<file path="config.mk">
export PLATFORM = asap7
export DESIGN_NAME = mtm_unit
export DESIGN_NICKNAME = d
export VERILOG_FILES = /design/src/rtl/mtm_unit.sv
export SDC_FILE = /design/constraint.sdc
export NUM_CORES = 1
export LEC_CHECK = 0
export BUFFER_PORTS_ARGS = -buffer_cell BUFx4_ASAP7_75t_R
export CAP_MARGIN = 20
export CORE_ASPECT_RATIO = 1.1
export CORE_MARGIN = 1
export CORE_UTILIZATION = 60
export CORNER = BC
export DETAILED_ROUTE_END_ITERATION = 10
export MAX_ROUTING_LAYER = M5
export PLACE_DENSITY = 0.91
export SYNTH_ARGS = -nofsm -noshare
export SYNTH_HDL_FRONTEND = slang
export SYNTH_SLANG_ARGS = --single-unit
export TNS_END_PERCENT = 5
</file>
<file path="constraint.sdc">
# times in ps, capacitances in fF
create_clock -name clk -period 240 [get_ports clk]
set_clock_uncertainty 10 [all_clocks]
set_input_delay 12 -clock clk [delete_from_list [all_inputs] [get_ports clk]]
set_output_delay 12 -clock clk [all_outputs]
set_load 0.5 [all_outputs]
</file>
<file path="src/rtl/mtm_unit.sv">
// Streaming square-matrix transpose with ping-pong banks.
// Rows are written into the fill bank. A full bank is drained one column per cycle,
// so output row c is column c of the loaded matrix.
// Optional build macro: MTM_ZERO_IDLE_EN
//   Defined:   output_row is forced to zero in every cycle where out_val is low.
//   Undefined: output_row holds the last transposed row.
module mtm_unit #(
  parameter int unsigned DATA_WIDTH = 8,
  parameter int unsigned NUM_PE     = 4
) (
  input  logic                  clk,
  input  logic                  rst,
  input  logic                  val,
  input  logic [DATA_WIDTH-1:0] input_row  [0:NUM_PE-1],
  output logic                  out_val,
  output logic [DATA_WIDTH-1:0] output_row [0:NUM_PE-1]
);

  localparam int unsigned CntW = $clog2(NUM_PE);
  localparam logic [CntW-1:0] LastIdx = CntW'(NUM_PE - 1);

  logic [DATA_WIDTH-1:0] bank_q [2][NUM_PE][NUM_PE];
  logic [DATA_WIDTH-1:0] bank_d [2][NUM_PE][NUM_PE];
  logic [1:0]            full_q, full_d;
  logic                  wr_bank_q, wr_bank_d;
  logic [CntW-1:0]       wr_row_q, wr_row_d;
  logic                  rd_bank_q, rd_bank_d;
  logic [CntW-1:0]       rd_col_q, rd_col_d;
  logic                  out_val_q, out_val_d;
  logic [DATA_WIDTH-1:0] output_row_q [NUM_PE];
  logic [DATA_WIDTH-1:0] output_row_d [NUM_PE];
  logic                  wr_en, rd_en;

  // Next-state for fill side, drain side and full flags
  always_comb begin
    bank_d       = bank_q;
    full_d       = full_q;
    wr_bank_d    = wr_bank_q;
    wr_row_d     = wr_row_q;
    rd_bank_d    = rd_bank_q;
    rd_col_d     = rd_col_q;
    out_val_d    = 1'b0;
    output_row_d = output_row_q;

    // A write into a still-full bank is dropped and wr_row holds.
    wr_en = val && !full_q[wr_bank_q];
    rd_en = full_q[rd_bank_q];

    if (rd_en) begin
      for (int i = 0; i < NUM_PE; i++) begin
        output_row_d[i] = bank_q[rd_bank_q][i][rd_col_q];
      end
      out_val_d = 1'b1;
      if (rd_col_q == LastIdx) begin
        full_d[rd_bank_q] = 1'b0;
        rd_col_d          = '0;
        rd_bank_d         = ~rd_bank_q;
      end else begin
        rd_col_d = rd_col_q + CntW'(1);
      end
    end else begin
`ifdef MTM_ZERO_IDLE_EN
      for (int i = 0; i < NUM_PE; i++) begin
        output_row_d[i] = '0;
      end
`endif
    end

    // The fill update follows the drain update, so a set wins over a clear.
    if (wr_en) begin
      for (int j = 0; j < NUM_PE; j++) begin
        bank_d[wr_bank_q][wr_row_q][j] = input_row[j];
      end
      if (wr_row_q == LastIdx) begin
        full_d[wr_bank_q] = 1'b1;
        wr_row_d          = '0;
        wr_bank_d         = ~wr_bank_q;
      end else begin
        wr_row_d = wr_row_q + CntW'(1);
      end
    end
  end

  // State registers with asynchronous active-low clear
  always_ff @(posedge clk or negedge rst) begin
    if (!rst) begin
      for (int b = 0; b < 2; b++) begin
        for (int r = 0; r < NUM_PE; r++) begin
          for (int c = 0; c < NUM_PE; c++) begin
            bank_q[b][r][c] <= '0;
          end
        end
      end
      for (int i = 0; i < NUM_PE; i++) begin
        output_row_q[i] <= '0;
      end
      full_q    <= '0;
      wr_bank_q <= 1'b0;
      wr_row_q  <= '0;
      rd_bank_q <= 1'b0;
      rd_col_q  <= '0;
      out_val_q <= 1'b0;
    end else begin
      bank_q       <= bank_d;
      output_row_q <= output_row_d;
      full_q       <= full_d;
      wr_bank_q    <= wr_bank_d;
      wr_row_q     <= wr_row_d;
      rd_bank_q    <= rd_bank_d;
      rd_col_q     <= rd_col_d;
      out_val_q    <= out_val_d;
    end
  end

  assign out_val    = out_val_q;
  assign output_row = output_row_q;

endmodule

</file>
## Word-level counts from Yosys, hierarchy flattened

Cells that the tools add are included.

- Flip-flop bits (word level): 297
- Output and inout bits: 33
- Logic and storage cells: 123
- Bits of input ports: 35

- Muxes and demuxes: 50
- $add $sub $neg: 2
- Magnitude comparators: 10
- Equality and inequality tests: 2
- Reductions and logical operators: 8
- Bitwise gates (word level): 9

Operator list:

| cell | count |
|---|---|
| $bwmux W256 | 4 |
| $mux W128 | 7 |
| $demux W128 S1 | 4 |
| $demux W32 S2 | 4 |
| $mux W8 | 9 |
| $bmux W8 S2 | 4 |
| $mux W32 | 1 |
| $mux W24 | 1 |
| $mux W16 | 1 |
| $mux W2 | 6 |
| $mux W1 | 7 |
| $ge A3 B3 Y1 const B | 2 |
| $not A2 Y3 | 2 |
| $logic_and A1 B1 Y1 | 5 |
| $add A2 B1 Y2 const B | 2 |
| $eq A2 B2 Y1 const B | 2 |
| $ge A2 B2 Y1 const B | 2 |
| $lt A1 B2 Y1 const B | 2 |
| $not A1 Y2 | 2 |
| $reduce_and A2 Y1 | 2 |
| $lt A3 B1 Y1 const B | 1 |
| $and A2 B2 Y2 | 1 |
| $demux W1 S1 | 2 |
| $ge A1 B1 Y1 const B | 2 |
| other kinds (5) | 6 |

## Logic depth before layout (Yosys ltp)

Gate-level depths: netlist (run 1).

- Depth after elaboration: 11
- Gate-level depth with buffers: 7
- Mapped depth without buffers: 4

## Worst setup path after synthesis (run 1)

No wires, ideal clock.

- Path kind: reg-to-reg
- Start point: register wr_bank_q
- End point: register bank_q[100] (netlist bit)
- Arrival: 161.3 ps
- Library setup time: 14.8 ps
- Stages on the path, launching flop included: 6
- Required time: 215.2 ps
- Buffers on the path: 2
- Clock period less this slack: 186.0 ps
- Path slack: 54.0 ps
- Cell sequence: DFFASRHQNx1 -> INVx1 -> AND5x1 -> BUFx6f -> BUFx2 -> AO21x1

- Word-level cells in the longest chain between the ends: 9
- Elaborated cells between the ends (all ways): 20
- Classes of those cells: order compare: 2; mux: 14; bitwise: 1; reduce/logical: 3

Ends and longest elaborated chain:

| element | line | source |
|---|---|---|
| start: declaration | 25 | `logic wr_bank_q, wr_bank_d;` |
| start signal: assignment | 107 | `wr_bank_q <= wr_bank_d;` |
| $not A1 Y2 (implied by the code) | 72 | `bank_d[wr_bank_q][wr_row_q][j] = input_row[j];` |
| $ge A2 B2 Y1 (implied by the code) / $lt A2 B1 Y1 (equally long branches) | 72 |  |
| $logic_and A1 B1 Y1 (implied by the code) | 72 |  |
| $mux W128 (implied by the code) | 72 |  |
| $demux W128 S1 | 72 |  |
| $bwmux W256 (4 in series) | 72 |  |
| end signal: assignment | 104 | `bank_q <= bank_d;` |
| end: declaration | 22 | `logic [DATA_WIDTH-1:0] bank_q [2][NUM_PE][NUM_PE];` |

Parallel ways exist; a longest one is shown, timed or not. The select of a mux whose other input is x is not followed.
A chain may end at the register's enable or synchronous reset.

## Worst setup path in the final report (run 1)

- Start point: register rd_bank_q
- End point: register output_row_q, in the netlist output_row[2]

- Word-level cells in the longest chain between the ends: 7
- Elaborated cells between the ends (all ways): 9
- Classes of those cells: mux: 8; bitwise: 1

Ends and longest elaborated chain:

| element | line | source |
|---|---|---|
| start: declaration | 27 | `logic rd_bank_q, rd_bank_d;` |
| start signal: assignment | 109 | `rd_bank_q <= rd_bank_d;` |
| $not A1 Y2 (implied by the code) | 51 | `output_row_d[i] = bank_q[rd_bank_q][i][rd_col_q];` |
| $mux W128 (implied by the code) (3 in series) | 51 |  |
| $bmux W8 S2 | 51 |  |
| $mux W8 (implied by the code) (2 in series) | 51 |  |
| end signal: assignment | 105 | `output_row_q <= output_row_d;` |
| end: declaration | 30 | `logic [DATA_WIDTH-1:0] output_row_q [NUM_PE];` |

Parallel ways exist; a longest one is shown, timed or not. The select of a mux whose other input is x is not followed.

==> results.md, run 1 <==
- Status: finished, violations left
- Failing checks: negative setup slack
- Drt wl/cell: 2.636 um
- DRT Wirelength: 5396 um
- TNS Setup: -3.543 ps
- Worst path max stage delay: 54 ps
- Syn Inst Count: 1,384
- H-tree depth: 2
- Crit-path cells: BUFx6f -> NAND2x1 -> BUFx3 -> OA222x2 -> AOI22x1
- # IOs: 68
- Root Driver: BUFx4
- Clk sinks: 297
- Global routing usage on M2: 0.3166
- Worst setup EP type: register
- M4 Usage GRT: 0.03381
- Antenna-violating nets left: 0
- Diode count: 0
- Worst Path Required: 292 ps
- CTS buffer count: 35
- Worst-Margin Slew: 261.6 ps
- Final WS setup: -2.229 ps
- DIE AREA: 440.1 sq um
- Xor/xnor share of the synthesized area: 0.002227
- Routability Congestion: 0.6927
- CTS tree: built
- Reg clk slew, reported paths: 12 ps
- CORE AREA: 355.5 sq um
- Global route hottest layer: M3
- Clock Latency Late Sink: 72 ps
- Peak supply drop: 12.34 mV
- IO Port Bufs: 67
- Leading area contributor after synthesis: DFFASRHQNx1
- Starting density of the core: 0.6078
- F_max: 4.128 GHz
- Final Hold Viols: 0
- Max FO, Critical Path: 51
- Die Wd: 20.09 um
- Buffers & Inverters on Critical Path: 2
- Max clock buf depth: 3
- Crit path time final: 242.2 ps
- Final Setup Violations: 4
- Synthesized area per cell: 0.1561 sq um
- Compound-cell area share of the yosys netlist: 0.2424
- Synth top area cells: DFFASRHQNx1 52%, AO21x1 13%, NOR2x1 10%, AND2x2 2.9%, AO211x2 2.4%
- Post-CTS resize count: 0
- Period Utilization, post-route: 1.009
- GRT M3 Usage: 0.3298
- # fillers: 1,482
- WP data arrival: 294 ps
- Leading cell type in the layout, fill and taps excluded: AO21x1
- First-pass GRT wire length: 8185 um
- Post-synthesis simple-gate area fraction: 0.1674
- Core Rows: 73
- Crit-path slowest cell: DFFASRHQNx1
- Global Route Usage Sum: 0.1924
- PD cells: 41,460 mW/mm^2
- Synth cell types: 31
- Most frequent cells in the layout: 317 x AO21x1, 297 x DFFASRHQNx1, 297 x TIEHIx1
- Sequential area share after synthesis: 0.5211
- CP Class: register to register
- P_leak: 0.1200 uW
- Via count of the routed design: 15.87k
- Detailed placer's ending HPWL: 3370 um
- Largest family of logic cells by synthesized area: compound AO/OA/AOI/OAI gates
- Crit start category: register
- Max-slew violations: 0
- Yosys top cell area share: 0.5211
- Largest net degree at the start of global routing: 69
- Drt pass-1 iters: 4
- Total grt overflow: 0
- Yosys reg bits: 297
- Die Y: 21.90 um
- Hold slack: 1.809 ps
- Layout area overhead: 18.52%
- Max_slew headroom: 0.1825
- RSZ-0062 raised after global routing: false
- Vias per cell: 7.754
- Share of layout cells above drive strength 1: 0.2967
- Remaining DRCs: 0
- Vias in the first global route: 14.35k
- Hold Path Class: input port to async pin
- Ys Warns: 1
- Drt initial violations: 503
- Fin nets: 1,919
- Synthesized-area fraction occupied by adder cells: 0
- Max Cap Violations: 0
- Largest delay contributor family on the critical path: buffers and inverters
- Netlist Area Pre-Place: 216.1 sq um
[report_power, final]
part	internal (uW)	switching (uW)
Clock	844	665
Sequential	3340	817
Combinational	2660	2290
[cell families (layout without fill, tap and decap cells)]
logic type | count (synthesis) | count (layout)
xor+xnor | 3 | 3
buf+inv | 185 | 406
simple gates | 410 | 410
other cells | 1 | 297
flops | 297 | 297
compound gates | 488 | 488
[sequential cells by signal, indices dropped and copies added (netlist names)]
register / cells
bank_q: 256
full_q: 2
out_val: 1
output_row: 32
rd_bank_q: 1
rd_col_q: 2
wr_bank_q: 1
wr_row_q: 2
[metrics by stage]
step / instances / setup WS [ps] / total power (uW) / utilization / area [sq um]
floorplan: 1680 / 53.95 / 8048 / - / 229.0
global placement: 1822 / 32.17 / 8697 / 0.6613 / 235.1
detailed placement: 1822 / 27.33 / 8785 / 0.6613 / 235.1
CTS: 2045 / 9.157 / 10440 / 0.7197 / 255.9
global route: 2047 / 3.872 / 10830 / 0.7204 / 256.1
finish: 2047 / -2.229 / 10620 / 0.7204 / 256.1
[synth_stat cells, drive strengths merged]
cell	instances
AND2	72
AND3	1
AND4	3
AND5	5
AO21	317
AO211	22
AO221	10
AOI21	1
AOI22	22
BUF	121
DFFASRHQN	297
INV	64
NAND2	36
NOR2	248
OA21	26
OA211	30
OA22	10
OA222	22
OAI21	28
OR2	25
OR3	18
OR4	1
OR5	1
TIEHI	1
XNOR2	3
[worst reg2reg max path: stages (launching register included)]
cell and delay, ps:
DFFASRHQNx1 54, BUFx6f 24, NAND2x1 64, BUFx3 33
OA222x2 39, AOI22x1 10
[repair_timing]
action | 4_1_cts | 5_1_grt
endpoints found under the setup margin | 0 | 1
setup buffers | 0 | 2
hold buffers | 169 | 0
hold endpoints to repair | 505 | 0
[layout make-up]
cell class	instances	area (sq um)	area share
clock buffers	53	8.092	0.03160
clock inverters	1	0.3499	0.001366
repair buffers	288	25.03	0.09776
multi-input cells	901	89.93	0.3512
well taps	146	4.257	0.01662
tie cells	297	12.99	0.05073
inverters	64	2.843	0.01110
flip-flops and latches	297	112.6	0.4397
[metal layers]
metal,vias up,wire [um]
M1,5387,-
M2,8536,1434
M3,1771,2877
M4,179,876
M5,0,207
M6,0,0
M7,-,0
[worst paths after layout]
| kind | slack [ps] | depth (start not counted) | end | from |
|---|---|---|---|---|
| setup / recovery | -2 | 5 | output_row[2] | rd_bank_q |
| hold / removal | 2 | 6 | bank_q[219] | rst |
| setup reg to reg | -2 | 5 | output_row[2] | rd_bank_q |
| hold reg to reg | 29 | 1 | bank_q[178] | bank_q[178] |
| max in group asynchronous | 109 | 6 | bank_q[102] | rst |
| min in group clk | 4 | 5 | bank_q[130] | input_row[2] |
Note: power is estimated with default switching activity, not from simulation.
==> run 2: changes to the inputs <==
- MAX_ROUTING_LAYER: M5 -> not set
==> results.md, run 2 (synthesized netlist as in run 1, its figures left out) <==
- RSZ-0062 raised after global routing: true
- Starting density of the core: 0.6078 (unchanged)
- Global Route Usage Sum: 0.1445 (-0.04796)
- # fillers: 1,452 (-2.0%)
- Largest register FFs: 256 (unchanged)
- Final WS setup: -3.617 ps (-1.388 ps)
- CORE AREA: 355.5 sq um (unchanged)
- P_leak: 0.1210 uW (+0.86%)
- Hold Path Class: input port to async pin
- Core Rows: 73 (unchanged)
- First-pass GRT wire length: 8059 um (-1.5%)
- Remaining DRCs: 0 (unchanged)
- Antenna-violating nets left: 0 (unchanged)
- Crit-path cells: INVx1 -> AND5x2 -> BUFx6f -> NAND2x1 -> BUFx2 -> OAI21x1 -> BUFx2
- Max clock buf depth: 3 (unchanged)
- Wl on M2: 1429 um (-0.35%)
- Sequential cell area: 112.6 sq um (unchanged)
- Multi-input logic area: 89.99 sq um (about the same)
- Drt initial violations: 512 (+1.8%)
- Layout area overhead: 18.66%
- Drt pass-1 iters: 4 (unchanged)
- Worst setup EP type: register
- Max Cap Violations: 0 (unchanged)
- WP data arrival: 291 ps (-3 ps)
- Leading cell type in the layout, fill and taps excluded: AO21x1
- Routability Congestion: 0.6094 (-12%)
- Critical Path Most Common Cell: BUFx2
- Fin util: 0.7212 (+0.0008210)
- Clk sinks: 297 (unchanged)
- Share of layout cells above drive strength 1: 0.2954 (-0.001327)
- F_max: 4.105 GHz (-0.57%)
- Routed wl M3: 2744 um (-4.6%)
- PD cells: 41,320 mW/mm^2 (-0.35%)
- Diode count: 0 (unchanged)
- M4 wire len: 889 um (+1.5%)
- Drt wl/cell: 2.582 um (-2.1%)
- Reg clk slew, reported paths: 11 ps (about the same)
- Max FO, Critical Path: 24 (-53%)
- Crit start category: register
- Worst Path Required: 287 ps (-4 ps)
- Detailed placer's ending HPWL: 3333 um (-1.1%)
- CTS tree: built
- Hold slack: 2.213 ps (+0.4046 ps)
- CTS buffer count: 34 (-2.9%)
- Vias per cell: 7.709 (-0.58%)
- Total grt overflow: 0 (unchanged)
- Clock Latency Late Sink: 73 ps (+2 ps)
- Crit-path slowest cell: DFFASRHQNx1
- Die Wd: 20.09 um (unchanged)
- Max_slew headroom: 0.1064 (-0.07612)
- Root Driver: BUFx4
- Worst-Margin Slew: 286.0 ps (+24.36 ps)
- CP Class: register to register
- # IOs: 68 (unchanged)
- DRT Wirelength: 5272 um (-2.3%)
- Via count of the routed design: 15.74k (-0.83%)
- Status: finished, violations left
- Crit path time final: 243.6 ps (+1.388 ps)
- Most flop-heavy register: bank_q
- Peak supply drop: 14.15 mV (+15%)
- Final Setup Violations: 2 (-2)
- H-tree depth: 2 (unchanged)
- Max-slew violations: 0 (unchanged)
- Vias in the first global route: 14.41k (+0.44%)
- IO Port Bufs: 67 (unchanged)
- Most frequent cells in the layout: 317 x AO21x1, 297 x DFFASRHQNx1, 297 x TIEHIx1
- Worst path max stage delay: 72 ps (+18 ps)
- Fin nets: 1,915 (-0.21%)
- Failing checks: negative setup slack
- Period Utilization, post-route: 1.015 (+0.005783)
- Final Hold Viols: 0 (unchanged)
- DIE AREA: 440.1 sq um (unchanged)
- Largest net degree at the start of global routing: 65 (-5.8%)
- Die Y: 21.90 um (unchanged)
## run 2: layout make-up
class                           instances  share of cell area
Sequential cell                       297              0.4391
Clock inverter                          1           0.0003981
Multi-Input combinational cell        901              0.3510
Clock buffer                           51             0.03230
Timing Repair Buffer                  285             0.09878
Inverter                               64             0.01109
Tie cell                              297             0.05067
Tap cell                              146             0.01661
## run 2: path summary, 6_finish.rpt
check                              start  cells past startpoint  slack (ps)     endpoint
max                          wr_row_q[1]                      7          -4  bank_q[167]
min                                  rst                      5           2  bank_q[191]
max reg2reg                  wr_row_q[1]                      7          -4  bank_q[167]
min reg2reg                  bank_q[183]                      1          28  bank_q[183]
max in group asynchronous            rst                      5         134   bank_q[91]
min in group clk           input_row[31]                      6           6   bank_q[95]
## run 2: timing repair
action,4_1_cts,5_1_grt
hold buffers,171,0
resized for setup,0,1
setup endpoints to repair,0,24
endpoints found under the hold margin,557,0
setup buffers,0,0
## run 2: stage by stage
| stage | std cells | power (uW) | TNS (ps) | area, sq um | worst slack (ps) |
|---|---|---|---|---|---|
| floorplan | 1680 | 8048 | 0 | 229.0 | 53.95 |
| global placement | 1819 | 8684 | 0 | 235.5 | 14.26 |
| detailed placement | 1819 | 8777 | 0 | 235.5 | 12.26 |
| CTS | 2042 | 10470 | 0 | 256.3 | 3.438 |
| global route | 2042 | 10840 | -9.284 | 256.4 | -6.441 |
| finish | 2042 | 10590 | -4.607 | 256.4 | -3.617 |
## run 2: critical path, delay by kind of cell (launching register included)
kind	cells	cell delay (ps)
AO/OA/AOI/OAI	1	5
buffers and inverters	4	81
flip-flops	1	72
AND/OR/NAND/NOR	2	48
## run 2: where the power goes
part | leakage [uW] | internal [uW] | switching, uW
Combinational | 0.0787 | 2650 | 2250
Sequential | 0.0350 | 3340 | 817
Clock | 0.00725 | 884 | 653
## run 2: metal layers
| layer | up-vias | part of all wire | global-route usage |
|---|---|---|---|
| M7 | - | 0.00057 | 0.0008924 |
| M4 | 170 | 0.17 | 0.03275 |
| M5 | 6 | 0.038 | 0.03714 |
| M6 | 2 | 0.0011 | 0.001270 |
| M3 | 1711 | 0.52 | 0.3131 |
| M2 | 8475 | 0.27 | 0.3229 |
| M1 | 5378 | - | - |
==> run 3: changes to the inputs <==
- PLACE_DENSITY: 0.91 -> 0.85
- REMOVE_ABC_BUFFERS: not set -> 1
==> results.md, run 3 (synthesized netlist as in run 1, its figures left out) <==
- Detailed placer's ending HPWL: 2887 um (-13%)
- DRT Wirelength: 4745 um (-10%)
- Antenna-violating nets left: 0 (unchanged)
- Hold Path Class: input port to register
- Post-route cell area: 257.1 sq um (+0.27%)
- Worst Path Required: 291 ps (+4 ps)
- R2R Setup Slk: 0.8 ps (+4 ps)
- Routability Congestion: 0.5812 (-4.6%)
- # IOs: 68 (unchanged)
- Drt initial violations: 454 (-11%)
- Hold path depth: 6
- Worst Hold End: bank_q[120]
- Most flop-heavy register: bank_q
- Worst reg-to-reg path cell count: 4 (-3)
- Max FO, Critical Path: 26 (+8.3%)
- Max_slew headroom: 0.5233 (+0.4169)
- Core Rows: 73 (unchanged)
- Max clock buf depth: 3 (unchanged)
- Worst setup EP type: register
- Largest net degree at the start of global routing: 73 (+12%)
- WP data arrival: 290 ps (about the same)
- Share of layout cells above drive strength 1: 0.2989 (+0.003540)
- Status: complete, no violations
- Critical hold path startpoint: input_row[24]
- IO Port Bufs: 67 (unchanged)
- Switch share: 0.3433 (-0.008091)
- Sequential cell area: 112.6 sq um (unchanged)
- Final Hold Viols: 0 (unchanged)
- Max-slew violations: 0 (unchanged)
- Layout area overhead: 18.98%
- Die Y: 21.90 um (unchanged)
- Global Route Usage Sum: 0.1297 (-0.01473)
- Worst-Margin Slew: 152.5 ps (-133.4 ps)
- Sequential Power Share: 0.392 (about the same)
- Drt pass-1 iters: 4 (unchanged)
- Largest register FFs: 256 (unchanged)
- Post-CTS resize count: 0 (unchanged)
- Root Driver: BUFx4
- Remaining DRCs: 0 (unchanged)
- Clk pwr share: 0.149 (+0.004)
- Via count of the routed design: 15.23k (-3.2%)
- Peak supply drop: 11.47 mV (-19%)
- Reg clk slew, reported paths: 14 ps (+2 ps)
- F_max: 4.180 GHz (+1.8%)
- Most frequent cells in the layout: 317 x AO21x1, 297 x DFFASRHQNx1, 297 x TIEHIx1
- Period Utilization, post-route: 0.9968 (-0.01825)
- Multi-input logic area: 89.93 sq um (about the same)
- Total power: 10,520 uW (-0.67%)
- RSZ-0062 raised after global routing: false
- Diode count: 0 (unchanged)
- Fin nets: 1,925 (+0.52%)
- CTS buffer count: 35 (+2.9%)
- Starting density of the core: 0.6078 (unchanged)
- # fillers: 1,685 (+16%)
- Vias per cell: 7.420 (-3.8%)
- Vias in the first global route: 13.94k (-3.3%)
- First-pass GRT wire length: 7456 um (-7.5%)
- CORE AREA: 355.5 sq um (unchanged)
- Reg-to-Reg End: output_row[24]
- Total grt overflow: 0 (unchanged)
- CTS tree: built
- PD cells: 40,930 mW/mm^2 (-0.94%)
- Reg2reg start: rd_bank_q
- Clock Latency Late Sink: 74 ps (about the same)
- Crit path time final: 239.2 ps (-4.380 ps)
- Placement Cell Area: 235.4 sq um (about the same)
- Logic pwr share: 0.460 (-0.003)
- Crit start category: register
- Design internal power: 6909 uW (+0.57%)
- Final Setup Violations: 0 (-2)
- Max Cap Violations: 0 (unchanged)
- Die Wd: 20.09 um (unchanged)
- P_leak: 0.1213 uW (+0.28%)
- Hold slack: 3.286 ps (+1.073 ps)
- DIE AREA: 440.1 sq um (unchanged)
- Drt wl/cell: 2.311 um (-10%)
- Clk sinks: 297 (unchanged)
- Leading cell type in the layout, fill and taps excluded: AO21x1
- H-tree depth: 2 (unchanged)
- CP Class: register to register
- Switching power: 3612 uW (-3.0%)
run 3: cell types whose count changed in the layout (fill, tap and decap cells not counted), sizes merged:
| cell | change |
|---|---|
| INV | +1 |
| BUF | +10 |
run 3: what timing repair did:
action | in CTS | in global routing
hold buffers | 174 | 0
setup buffers | 0 | 3
endpoints found under the setup margin | 0 | 1
hold endpoints to repair | 558 | 0
run 3: metrics by stage:
stage               TNS, ps  instances  utilization  worst slack, ps
global route              0       2053       0.7231            1.892
finish                    0       2053       0.7231           0.7634
CTS                       0       2050       0.7224            9.814
detailed placement        0       1822       0.6623            14.73
global placement          0       1822       0.6623            17.07
floorplan            -30390       1559            -           -416.5
run 3: layer usage:
layer  GRT usage  routed length (um)  up-vias
M3        0.2845                2508     1310
M2        0.3004                1468     8426
M6             0                   0        0
M4       0.02764                 674       98
M1             -                   -     5399
M7             0                   0        -
M5       0.02087                  94        0
run 3: layout make-up:
| type | count | share of cell area |
|---|---|---|
| multi-input cells | 901 | 0.3498 |
| well taps | 146 | 0.01656 |
| inverters | 64 | 0.01106 |
| flip-flops and latches | 297 | 0.4380 |
| clock inverters | 2 | 0.0006806 |
| repair buffers | 294 | 0.1003 |
| clock buffers | 52 | 0.03307 |
| tie cells | 297 | 0.05054 |
run 3: worst max-delay path by stage:
stage | to | slack [ps] | startpoint
finish | output_row[24] | 0.8 | rd_bank_q
global route | output_row[24] | 2 | rd_bank_q
CTS | output_row[24] | 10 | rd_bank_q
detailed placement | output_row[24] | 15 | rd_bank_q
global placement | output_row[5] | 17 | rd_bank_q
floorplan | output_row[14] | -417 | rd_col_q[0]
run 3: critical path: stages (launching register included):
cell and delay, ps:
DFFASRHQNx1 53, BUFx6f 27, NAND2x1 72, OA222x2 49, AOI22x1 9
run 3: power by group through the flow:
stage / Sequential, uW / Combinational, uW / Clock (uW)
after floorplan: 4180 / 3780 / 0
after global placement: 4120 / 4500 / 0
after detailed placement: 4140 / 4570 / 0
after CTS: 4110 / 4770 / 1560
after global routing: 4170 / 5010 / 1620
final: 4120 / 4840 / 1560
